[config.mk]
export PLATFORM = ihp-sg13g2
export DESIGN_NAME = mem_bus_arbiter_flat
export DESIGN_NICKNAME = d
export VERILOG_FILES = /design/src/rtl/mem_bus_arbiter_pkg.sv /design/src/rtl/mem_bus_arbiter_if.sv /design/src/rtl/mem_bus_arbiter_grant_sel.sv /design/src/rtl/mem_bus_arbiter.sv /design/src/flat_wrapper.sv
export SDC_FILE = /design/constraint.sdc
export NUM_CORES = 1
export LEC_CHECK = 0
export ABC_AREA = 1
export BUFFER_PORTS_ARGS = -buffer_cell sg13g2_buf_2
export CAP_MARGIN = 10
export CELL_PAD_IN_SITES_DETAIL_PLACEMENT = 1
export CELL_PAD_IN_SITES_GLOBAL_PLACEMENT = 2
export CORE_MARGIN = 17
export CORE_UTILIZATION = 29
export CTS_CLUSTER_DIAMETER = 50
export CTS_CLUSTER_SIZE = 7
export DETAILED_ROUTE_END_ITERATION = 8
export PLACE_DENSITY_LB_ADDON = 0.1
export SYNTH_ARGS = -nofsm -noshare
export SYNTH_HDL_FRONTEND = slang
export SYNTH_SLANG_ARGS = --single-unit
[constraint.sdc]
create_clock -name clk -period 1.08 [get_ports clk]
set_input_delay 0.216 -clock clk [delete_from_list [all_inputs] [get_ports clk]]
set_output_delay 0.216 -clock clk [all_outputs]
set_load 0.05 [all_outputs]
[src/rtl/mem_bus_arbiter_pkg.sv]
// Shared definitions for the two-master memory bus arbiter.
package arb_pkg;

    localparam int unsigned WAIT_CNT_W = 4;

    // FSM encoding, kept as plain constants for compatibility with older tools
    typedef logic [1:0] state_t;
    localparam state_t IDLE = 2'd0;
    localparam state_t ADDR = 2'd1;
    localparam state_t STRB = 2'd2;
    localparam state_t DONE = 2'd3;

    localparam logic OWNER_M0 = 1'b0;
    localparam logic OWNER_M1 = 1'b1;

    function automatic logic [1:0] owner_onehot(input logic owner);
        return owner ? 2'b10 : 2'b01;
    endfunction

endpackage

[src/rtl/mem_bus_arbiter_if.sv]
// Master-side and memory-side signals of the arbiter bundled as one interface.
// The slave modport is the arbiter's view; master is the view of masters + memory.
interface mem_bus_arbiter_if #(
    parameter int unsigned ADDR_W = 16,
    parameter int unsigned DATA_W = 8
);
    logic [1:0]        req;
    logic [ADDR_W-1:0] m0_addr;
    logic [DATA_W-1:0] m0_wdata;
    logic              m0_we;
    logic [ADDR_W-1:0] m1_addr;
    logic [DATA_W-1:0] m1_wdata;
    logic              m1_we;
    logic [1:0]        gnt;
    logic [1:0]        ack;
    logic [DATA_W-1:0] rdata;
    logic [ADDR_W-1:0] mem_addr;
    logic [DATA_W-1:0] mem_wdata;
    logic [DATA_W-1:0] mem_rdata;
    logic              mem_re;
    logic              mem_we;

    modport slave (
        input  req, m0_addr, m0_wdata, m0_we, m1_addr, m1_wdata, m1_we, mem_rdata,
        output gnt, ack, rdata, mem_addr, mem_wdata, mem_re, mem_we
    );

    modport master (
        output req, m0_addr, m0_wdata, m0_we, m1_addr, m1_wdata, m1_we, mem_rdata,
        input  gnt, ack, rdata, mem_addr, mem_wdata, mem_re, mem_we
    );

endinterface

[src/rtl/mem_bus_arbiter_grant_sel.sv]
// Combinational winner selection for the arbiter.
// Build option: define ARB_ROUND_ROBIN_EN to alternate owners on simultaneous requests;
// otherwise master 0 has fixed priority.
module arb_grant_sel
    import arb_pkg::*;
(
    input  logic [1:0] req,
    input  logic       last_owner,
    output logic       winner
);

`ifdef ARB_ROUND_ROBIN_EN
    // Contention goes to whoever did not own the bus last; a lone requester always wins
    always_comb begin
        winner = OWNER_M0;
        if (req == 2'b11) begin
            winner = ~last_owner;
        end else if (req == 2'b10) begin
            winner = OWNER_M1;
        end
    end
`else
    // last_owner is still tracked by the parent but plays no part in fixed priority
    logic unused_last_owner;
    assign unused_last_owner = last_owner;

    // Master 0 wins whenever it requests
    always_comb begin
        winner = OWNER_M0;
        if (req == 2'b10) begin
            winner = OWNER_M1;
        end
    end
`endif

endmodule

[src/rtl/mem_bus_arbiter.sv]
// Two-master memory bus arbiter: grants one master at a time and runs a fixed
// ADDR / STRB (1+WAIT_STATES) / DONE sequence on the shared memory bus.
// Optional macro ARB_ROUND_ROBIN_EN (handled in arb_grant_sel) selects round-robin.
module mem_bus_arbiter
    import arb_pkg::*;
#(
    parameter int unsigned ADDR_W      = 16,
    parameter int unsigned DATA_W      = 8,
    parameter int unsigned WAIT_STATES = 0
) (
    input logic            clk,
    input logic            rst,
    mem_bus_arbiter_if.slave bus
);

    if (WAIT_STATES > (1 << WAIT_CNT_W) - 1) begin : g_bad_wait_states
        $error("mem_bus_arbiter: WAIT_STATES must be in 0..15");
    end

    state_t                state_q, state_d;
    logic                  owner_q;
    logic                  last_owner_q;
    logic [ADDR_W-1:0]     addr_l;
    logic [DATA_W-1:0]     wdata_l;
    logic                  we_l;
    logic [WAIT_CNT_W-1:0] cnt_q;
    logic [DATA_W-1:0]     rdata_q;
    logic                  winner;

    arb_grant_sel u_grant_sel (
        .req        (bus.req),
        .last_owner (last_owner_q),
        .winner     (winner)
    );

    // Next-state: IDLE is always visited between transactions
    always_comb begin
        state_d = state_q;
        unique case (state_q)
            IDLE: if (bus.req != 2'b00) state_d = ADDR;
            ADDR: state_d = STRB;
            STRB: if (cnt_q == '0) state_d = DONE;
            DONE: state_d = IDLE;
            default: state_d = IDLE;
        endcase
    end

    // State register
    always_ff @(posedge clk or negedge rst) begin
        if (!rst) begin
            state_q <= IDLE;
        end else begin
            state_q <= state_d;
        end
    end

    // Grant-time latches, wait counter, read capture and owner history
    always_ff @(posedge clk or negedge rst) begin
        if (!rst) begin
            owner_q      <= OWNER_M0;
            last_owner_q <= OWNER_M1;
            addr_l       <= '0;
            wdata_l      <= '0;
            we_l         <= 1'b0;
            cnt_q        <= '0;
            rdata_q      <= '0;
        end else begin
            unique case (state_q)
                IDLE: begin
                    if (bus.req != 2'b00) begin
                        owner_q <= winner;
                        addr_l  <= winner ? bus.m1_addr  : bus.m0_addr;
                        wdata_l <= winner ? bus.m1_wdata : bus.m0_wdata;
                        we_l    <= winner ? bus.m1_we    : bus.m0_we;
                    end
                end
                ADDR: cnt_q <= WAIT_CNT_W'(WAIT_STATES);
                STRB: begin
                    if (cnt_q == '0) begin
                        if (!we_l) rdata_q <= bus.mem_rdata;
                    end else begin
                        cnt_q <= cnt_q - 1'b1;
                    end
                end
                DONE: last_owner_q <= owner_q;
                default: ;
            endcase
        end
    end

    // Bus outputs decoded from state; mem_we is also gated by rst so it drops at once
    always_comb begin
        bus.gnt       = (state_q != IDLE) ? owner_onehot(owner_q) : 2'b00;
        bus.ack       = (state_q == DONE) ? owner_onehot(owner_q) : 2'b00;
        bus.rdata     = rdata_q;
        bus.mem_addr  = addr_l;
        bus.mem_wdata = wdata_l;
        bus.mem_re    = !((state_q != IDLE) && we_l);
        bus.mem_we    = rst && (state_q == STRB) && we_l;
    end

endmodule

[src/flat_wrapper.sv]
// flat-port wrapper written by rule: the top's interface ports become plain ports
module mem_bus_arbiter_flat import arb_pkg::*;
#(
    parameter int unsigned ADDR_W      = 16,
    parameter int unsigned DATA_W      = 8,
    parameter int unsigned WAIT_STATES = 0
)
  (clk, rst, bus_req, bus_m0_addr, bus_m0_wdata, bus_m0_we, bus_m1_addr, bus_m1_wdata, bus_m1_we, bus_mem_rdata, bus_gnt, bus_ack, bus_rdata, bus_mem_addr, bus_mem_wdata, bus_mem_re, bus_mem_we);
  mem_bus_arbiter_if #(.ADDR_W(ADDR_W), .DATA_W(DATA_W)) bus_i ();
  input logic clk;
  input logic rst;
  input wire logic [$bits(bus_i.req)-1:0] bus_req;
  input wire logic [$bits(bus_i.m0_addr)-1:0] bus_m0_addr;
  input wire logic [$bits(bus_i.m0_wdata)-1:0] bus_m0_wdata;
  input wire logic [$bits(bus_i.m0_we)-1:0] bus_m0_we;
  input wire logic [$bits(bus_i.m1_addr)-1:0] bus_m1_addr;
  input wire logic [$bits(bus_i.m1_wdata)-1:0] bus_m1_wdata;
  input wire logic [$bits(bus_i.m1_we)-1:0] bus_m1_we;
  input wire logic [$bits(bus_i.mem_rdata)-1:0] bus_mem_rdata;
  output wire logic [$bits(bus_i.gnt)-1:0] bus_gnt;
  output wire logic [$bits(bus_i.ack)-1:0] bus_ack;
  output wire logic [$bits(bus_i.rdata)-1:0] bus_rdata;
  output wire logic [$bits(bus_i.mem_addr)-1:0] bus_mem_addr;
  output wire logic [$bits(bus_i.mem_wdata)-1:0] bus_mem_wdata;
  output wire logic [$bits(bus_i.mem_re)-1:0] bus_mem_re;
  output wire logic [$bits(bus_i.mem_we)-1:0] bus_mem_we;
  assign bus_i.req = bus_req;
  assign bus_i.m0_addr = bus_m0_addr;
  assign bus_i.m0_wdata = bus_m0_wdata;
  assign bus_i.m0_we = bus_m0_we;
  assign bus_i.m1_addr = bus_m1_addr;
  assign bus_i.m1_wdata = bus_m1_wdata;
  assign bus_i.m1_we = bus_m1_we;
  assign bus_i.mem_rdata = bus_mem_rdata;
  assign bus_gnt = bus_i.gnt;
  assign bus_ack = bus_i.ack;
  assign bus_rdata = bus_i.rdata;
  assign bus_mem_addr = bus_i.mem_addr;
  assign bus_mem_wdata = bus_i.mem_wdata;
  assign bus_mem_re = bus_i.mem_re;
  assign bus_mem_we = bus_i.mem_we;
  mem_bus_arbiter #(.ADDR_W(ADDR_W), .DATA_W(DATA_W), .WAIT_STATES(WAIT_STATES)) u_core (.clk(clk), .rst(rst), .bus(bus_i));
endmodule
---- Word-level counts from Yosys, hierarchy flattened ----
Cells that the tools add are included.
storage, ports and cells
  register bits ........................... 40
  input port bits ......................... 62
  output and inout port bits .............. 38
  logic and storage cells ................. 41
operators by class
  add/sub/neg operators ................... 1
  equality and inequality tests ........... 7
  multiplexer cells ....................... 12
  bitwise logic cells ..................... 1
  reduce and logical (&&, ||, !) cells .... 13
operators with widths
  kind                                                                      count
  16-bit two-way mux                                                        1
  2-bit two-way mux                                                         5
  8-bit two-way mux                                                         1
  2-bit case mux with 4 select lines                                        1
  4-bit case mux with 2 select lines                                        1
  2-bit == test (second input constant)                                     3
  2-bit AND reduction                                                       3
  2-bit nonzero test                                                        3
  4-bit logical NOT                                                         1
  4-bit two-way mux                                                         1
  2-bit by 1-bit inequality test with 1-bit output (second input constant)  2
  4-bit by 1-bit subtractor with 4-bit output (second input constant)       1
  1-bit logical AND                                                         3
  3-bit AND reduction                                                       1
  2-bit by 1-bit == test with 1-bit output (second input constant)          1
  2-bit logical NOT                                                         1
  1-bit two-way mux                                                         2
  2-bit inequality test (second input constant)                             1
  1-bit logical NOT                                                         1
  1-bit NOT                                                                 1

---- Depth between registers and ports, before layout ----
Gate-level depths: netlist (run 1).
  depth in word-level cells ............... 3
  gate-level depth with buffers ........... 7

---- Cells and area by module ----
From an unflattened synthesis (run 1), not the netlist that was laid out.
second synthesis, totals
  cells, all modules ...................... 225
  area, all modules ....................... 3636.1 sq um
modules (own cells, without submodules)
  module           times used  cells an instance  area an instance (sq um)  sequential area each (sq um)
  mem_bus_arbiter  1           223                3617.9                    2008.5
  arb_grant_sel    1           2                  18.1                      0.0

---- Worst setup path before layout (run 1) ----
Ideal clock, no wire load.
  kind .................................... reg2out
  start point ............................. register u_core.state_q[0]
  end point ............................... output port bus_ack[1]
  arrival ................................. 0.771 ns
  data required time ...................... 0.864 ns
  slack ................................... 0.093 ns
  cell stages (with the launch flop) ...... 3
  buffers on the path ..................... 0
  path through ............................ dfrbpq_1 > inv_1 > nor3_1
on the way
  cells in the longest elaborated chain, start to end .. 2
RTL lines
  what                    RTL line               RTL
  from (decl)             mem_bus_arbiter.sv:20  state_t state_q, state_d;
  from (signal assigned)  mem_bus_arbiter.sv:53  state_q <= state_d;
  2-bit == test           mem_bus_arbiter.sv:94  bus.ack = (state_q == DONE) ? owner_onehot(owner_q) : 2'b00;
  2-bit two-way mux       mem_bus_arbiter.sv:94
  to (decl)               flat_wrapper.sv:21     output wire logic [$bits(bus_i.ack)-1:0] bus_ack;
Every way passes these cells.

---- Worst setup path in the final report (run 1) ----
Ends and elaborated chain as after synthesis.

==> results.cfg, run 1 <==
[placement]
hpwl_um = 7350
port_buffers = 99
placed_area_um2 = 4660
place.gp.congestion = 0.533

[timing]
max-slew-margin-rel_pct = 91.0
max_freq_mhz = 1010
fin_tns_setup_ps = 0
fin_crit_sh_pct = 92.0
fin_crit_ps = 994
setup_viol = 0
hold_viol = 0
drv_fanout = 0
rsz0062_at_grt = false
fin_skew_ps = 6.44
worst_slew_pin_slew_ps = 227
slew_violations = 0

[drt]
wl_per_cell_um = 24.2
detail_route.iter0.violations = 63
vias_per_cell = 4.98
vias = 1844
drtPass1Iterations = 4
drc = 0
wirelength_um = 8960
wl_metal4_um = 41
antenna_left = 0
wl_metal2_um = 4780
dr_wl_metal3_um = 4140

[synthesis]
yosysWarnings = 1
yosys.area_share.simple_pct = 23.7
synth.distinct_cells = 21
synth.area.mux_share_pct = 0.492
netlist_area_um2 = 3690
syn_area_per_cell_um2 = 15.1
synth-compound-area-share_pct = 10.3
synth_seq_cells = 40
syn_inst = 244
ys_seq_area_share_pct = 53.1
synthXorXnorAreaFrac_pct = 0.787
synth_comb_area_leader = simple AND/OR/NAND/NOR gates
syn-num-nets = 306

[die]
num_rows = 29
initial_core_util_pct = 30.0
die_y_um = 147
dieArea_um2 = 21600
ioPinCount = 100
die_x_um = 147
n_tap_cell = 0
core_um2 = 12300

[global_routing]
track_usage_pct = 5.60
antenna_found_initial = 0
grt_max_degree = 9
grt_overflow = 0
grt_pass1_vias = 2039
grt_pass1_wl_um = 13400

[clock_tree]
cts_hold_buf = 0
clock_latency_ps = 230
root_buffer = buf_4
cts_buffers = 9
clkTransAtPathRegs_ps = 50
clk_path_buf_depth = 2
htreeDepth = 3
cts_tree = done
clkSinkCount = 40

[critical_path]
critical_path_class = register to output port
critPathLaunchType = register
rrSetupSlack_ps = 120
crit_fanout = 4
crit_required_ps = 860
cp_slowest_cell = dfrbpq_2
path_cells = inv_1 > nor3_1 > buf_4
arrival_ps = 780
end_kind = output port
slowest_delay_ps = 210

[power]
ir_worst_vdd_mv = 12.6
power_leakage_nw = 455
powerDensity_nw_per_um2 = 1340

[finish]
layout_commonest_cell = buf_2
n_fill_cell = 925
drive_gt1_share_pct = 34.1
syn2layout_area_growth_pct = 30.9
layout_common_cells = buf_2, nand2_1, inv_1
antenna_cells = 0
final_area_um2 = 4830
finalNetCount = 434
fin_util_pct = 39.2

[run]
maxCapViolations = 0

[hold_path]
hold_class = input port to register

[run_status]
outcome = complete, no violations
registers in the layout (all words and copies together) (netlist names):
register / cells
u_core.bus.mem_wdata: 8
u_core.owner_q: 1
u_core.bus.mem_addr: 16
u_core.we_l: 1
u_core.bus.rdata: 8
u_core.cnt_q: 4
u_core.state_q: 2
worst paths after layout:
path                                                       from                         endpoint  cells past startpoint
min in group asynchronous                                   rst       u_core.owner_q$_DFFE_PN0P_                      1
worst min-delay path                           bus_mem_rdata[4]  u_core.bus.rdata[4]$_DFFE_PN0P_                      3
max in group asynchronous                                   rst  u_core.bus.rdata[6]$_DFFE_PN0P_                      3
worst min register to register  u_core.bus.rdata[3]$_DFFE_PN0P_  u_core.bus.rdata[3]$_DFFE_PN0P_                      2
worst max register to register    u_core.state_q[1]$_DFFE_PN0P_  u_core.bus.rdata[5]$_DFFE_PN0P_                      6
worst max-delay path              u_core.state_q[0]$_DFFE_PN0P_                       bus_ack[1]                      3
cell families (layout without fill, tap and decap cells):
group	count (synthesis)	after routing
XOR/XNOR	2	2
buffers and inverters	55	181
multiplexers	1	1
AO/OA/AOI/OAI	37	37
AND/OR/NAND/NOR	109	109
flip-flops	40	40
final cells by class:
cell class | instances | area [um^2] | share of cell area (%)
Sequential cell | 40 | 1960 | 40.6
Multi-Input combinational cell | 149 | 1300 | 27.0
Timing Repair Buffer | 131 | 1210 | 25.0
Inverter | 41 | 229 | 4.73
Clock buffer | 9 | 131 | 2.70
metal layers:
metal / track usage [%] / share of wire [%] / vias up
Metal1: - / - / 1046
Metal2: 13.5 / 53 / 790
Metal3: 9.36 / 46 / 8
Metal4: 0 / 0.46 / 0
Metal5: 0 / 0 / -
cells in the mapped netlist (all sizes together):
master / n / area share (%)
inv: 41 / 6.2
nand2: 41 / 8.1
dfrbpq: 40 / 53
nor2: 32 / 6.5
nor2b: 26 / 6.4
a22oi: 25 / 7.4
buf: 14 / 5.4
o21ai: 11 / 2.7
nand3: 5 / 1.2
nor3: 3 / 0.93
xnor2: 2 / 0.79
a21oi: 1 / 0.25
and3: 1 / 0.34
mux2: 1 / 0.49
nand2b: 1 / 0.25
power breakdown:
part	internal (mW)	switching [mW]	total, mW
logic	0.843	1.85	2.69
registers	2.89	0.225	3.12
clock network	0.306	0.340	0.647
total	4.04	2.42	6.46
timing repair:
action | CTS | global route
gates resized for setup | 2 | 2
endpoints found under the hold margin | 0 | 0
setup buffers | 0 | 3
pin swaps | 0 | 1
setup endpoints to repair | 1 | 3
through the flow:
step / worst slack (ps) / hold slack (ps) / total power, mW / cells
6_report: 86.5 / 157 / 6.46 / 370
5_1_grt: 23.7 / 143 / 6.82 / 370
4_1_cts: 3.08 / 149 / 6.52 / 367
3_5_place_dp: 66.6 / 280 / 5.85 / 358
3_3_place_gp: 87.2 / 277 / 5.82 / 358
2_1_floorplan: 93.4 / 265 / 5.05 / 244
worst max-delay path: cells and delay by family (launching register included):
family	cells	cell delay, ps
flip-flops	1	210
buffers and inverters	2	220
AND/OR/NAND/NOR	1	130
No activity file was read; power rests on OpenSTA's default activity.
==> run 2, diff against run 1 <==
ABC_AREA = 0   (was 1)
CORE_UTILIZATION = 32   (was 29)
clock period = 1 ns   (was 1.08 ns; I/O delays follow)
==> run 2 against run 1 <==
The run now ends with setup timing unresolved. Largest cell class unchanged. Clock skew decreased by 2.9 ps. Clock power increased by 4.5%. Critical path depth increased by 1. Total power increased by 16%. Final cell count decreased by 28%. Largest power group unchanged. Global-route usage increased by 0.52 points. Synthesized area decreased by 4.7%. Cell area decreased by 1.2%. Register-to-register slack got worse by 70 ps.
==> results.cfg, run 2 <==
[clock_tree]
htreeDepth = 3
cts_buffers = 9
cts_tree = done
cts_hold_buf = 0
root_buffer = buf_4
clk_path_buf_depth = 2
clkSinkCount = 40
clock_latency_ps = 220
clkTransAtPathRegs_ps = 40

[die]
dieArea_um2 = 19300
die_x_um = 139
die_y_um = 139
ioPinCount = 100
n_tap_cell = 0
num_rows = 27
initial_core_util_pct = 33.1
core_um2 = 10600

[finish]
antenna_cells = 0
final_area_um2 = 4770
fin_util_pct = 44.9
finalNetCount = 332
register_area_um2 = 1960
syn2layout_area_growth_pct = 35.8
largest_register_ffs = 16
fin_cells = 268
n_fill_cell = 707
drive_gt1_share_pct = 47.4
layout_commonest_cell = buf_2
multi_input_area_um2 = 1400
layout_common_cells = buf_2, mux2_1, dfrbpq_1

[synthesis]
synth_most_common_cell = mux2_1
synthTopCellsByArea = dfrbpq_1, mux2_1, buf_16
ys.flop_type = dfrbpq_1
ys_seq_area_share_pct = 55.7
yosys.area_share.simple_pct = 6.81
synth-compound-area-share_pct = 2.89
synthXorXnorAreaFrac_pct = 0
yosysWarnings = 1
synth_seq_cells = 40
syn-num-nets = 203
synth_common_cells = mux2_1, dfrbpq_1, o21ai_1, buf_4
syn_inst = 141
synth.area.mux_share_pct = 29.9
synth_top_area_cell = dfrbpq_1
syn_area_per_cell_um2 = 24.9
synth_comb_area_leader = multiplexers
netlist_area_um2 = 3520
synth_top_area_share_pct = 55.7
synth.distinct_cells = 19

[timing]
fin_crit_ps = 1030
max_freq_mhz = 975
slew_violations = 0
rsz0062_at_grt = true
hold_viol = 0
setup_viol = 3
worst_slew_pin_slew_ps = 250
fin_skew_ps = 3.58
setup_slack_ps = -25.4
max-slew-margin-rel_pct = 90.0
drv_fanout = 0
fin_crit_sh_pct = 103

[global_routing]
grt_overflow = 0
antenna_found_initial = 0
track_usage_pct = 6.13
grt_pass1_wl_um = 12600
grt_max_degree = 9
grt_pass1_vias = 1689

[run_status]
outcome = complete, but fails checks
violations = setup timing

[drt]
dr_wl_metal3_um = 3440
drtPass1Iterations = 4
vias_per_cell = 5.48
wl_per_cell_um = 31.4
drc = 0
vias = 1469
detail_route.iter0.violations = 88
maxUsedRoutingLayer = Metal4
wl_metal4_um = 35
wirelength_um = 8420
antenna_left = 0
wl_metal2_um = 4950

[critical_path]
crit_start = u_core.state_q[1]$_DFFE_PN0P_
regToRegEndpoint = u_core.bus.mem_addr[13]$_DFFE_PN0P_
r2r_cells = 6
arrival_ps = 830
crit_end = bus_mem_re
r2r-start = u_core.state_q[1]$_DFFE_PN0P_
critical_path_class = register to output port
crit_fanout = 4
rrSetupSlack_ps = 50
end_kind = output port
critPathLaunchType = register
crit_required_ps = 800

[power]
ir_worst_vdd_mv = 8.01
powerDensity_nw_per_um2 = 1580
total_power_mw = 7.53
power_leakage_nw = 379

[placement]
hpwl_um = 6980
place.gp.congestion = 0.552
dp_cells = 252
placed_area_um2 = 4500
pre_cts_ws_ps = 23.8
port_buffers = 99

[hold_path]
hold_class = input port to register
worstHoldStart = bus_req[0]
whs_path_depth = 2

[run]
maxCapViolations = 0
==> run 2: cell count changes after synthesis, moves of 3 or more <==
cell / before / now
a22oi_1: 25 / 1
inv_1: 40 / 0
nand2b_1: 1 / 4
and2_1: 0 / 4
buf_2: 8 / 0
nand2_1: 41 / 2
o21ai_1: 11 / 8
nor2b_1: 26 / 2
mux2_1: 1 / 58
nor2_1: 30 / 2
==> run 2: worst min-delay path by stage <==
stage	endpoint	slack, ps
after floorplan	u_core.owner_q$_DFFE_PN0P_	270
after global placement	u_core.owner_q$_DFFE_PN0P_	300
after detailed placement	u_core.owner_q$_DFFE_PN0P_	310
after CTS	u_core.owner_q$_DFFE_PN0P_	110
after global routing	u_core.owner_q$_DFFE_PN0P_	110
final	u_core.owner_q$_DFFE_PN0P_	120
==> run 2: through the flow <==
stage,hold slack [ps],setup TNS [ps]
after global placement,303,0
after CTS,110,-69.1
after floorplan,272,0
after detailed placement,307,0
final,121,-48.1
after global routing,108,-425
==> run 2: layout make-up <==
type,count,area share (%)
Timing Repair Buffer,125,26.9
Sequential cell,40,41.1
Clock buffer,9,2.74
Multi-Input combinational cell,94,29.3
==> run 2: power breakdown <==
| part | switching [mW] | internal (mW) |
|---|---|---|
| Sequential | 0.292 | 3.18 |
| Combinational | 1.93 | 1.45 |
| Clock | 0.346 | 0.330 |
==> run 2: what timing repair did <==
action	4_1_cts	5_1_grt
gates resized for setup	13	2
setup buffers	6	2
cloned	0	0
setup endpoints to repair	6	28
==> run 2: layer usage <==
layer | vias to the layer above | track usage, %
Metal3 | 4 | 9.06
Metal4 | 0 | 0
Metal5 | - | 0
Metal1 | 797 | -
Metal2 | 668 | 16.4
==> run 2: critical path, stage by stage (launching register included) <==
cell and delay, ps:
dfrbpq_2 200, buf_8 80, buf_1 70, o21ai_1 100
buf_4 150
==> run 2: kinds of logic (layout without fill, tap and decap cells) <==
family / Yosys count / in the layout
mux: 58 / 58
flops: 40 / 40
simple gates: 25 / 25
compound gates: 11 / 11
buf+inv: 7 / 134
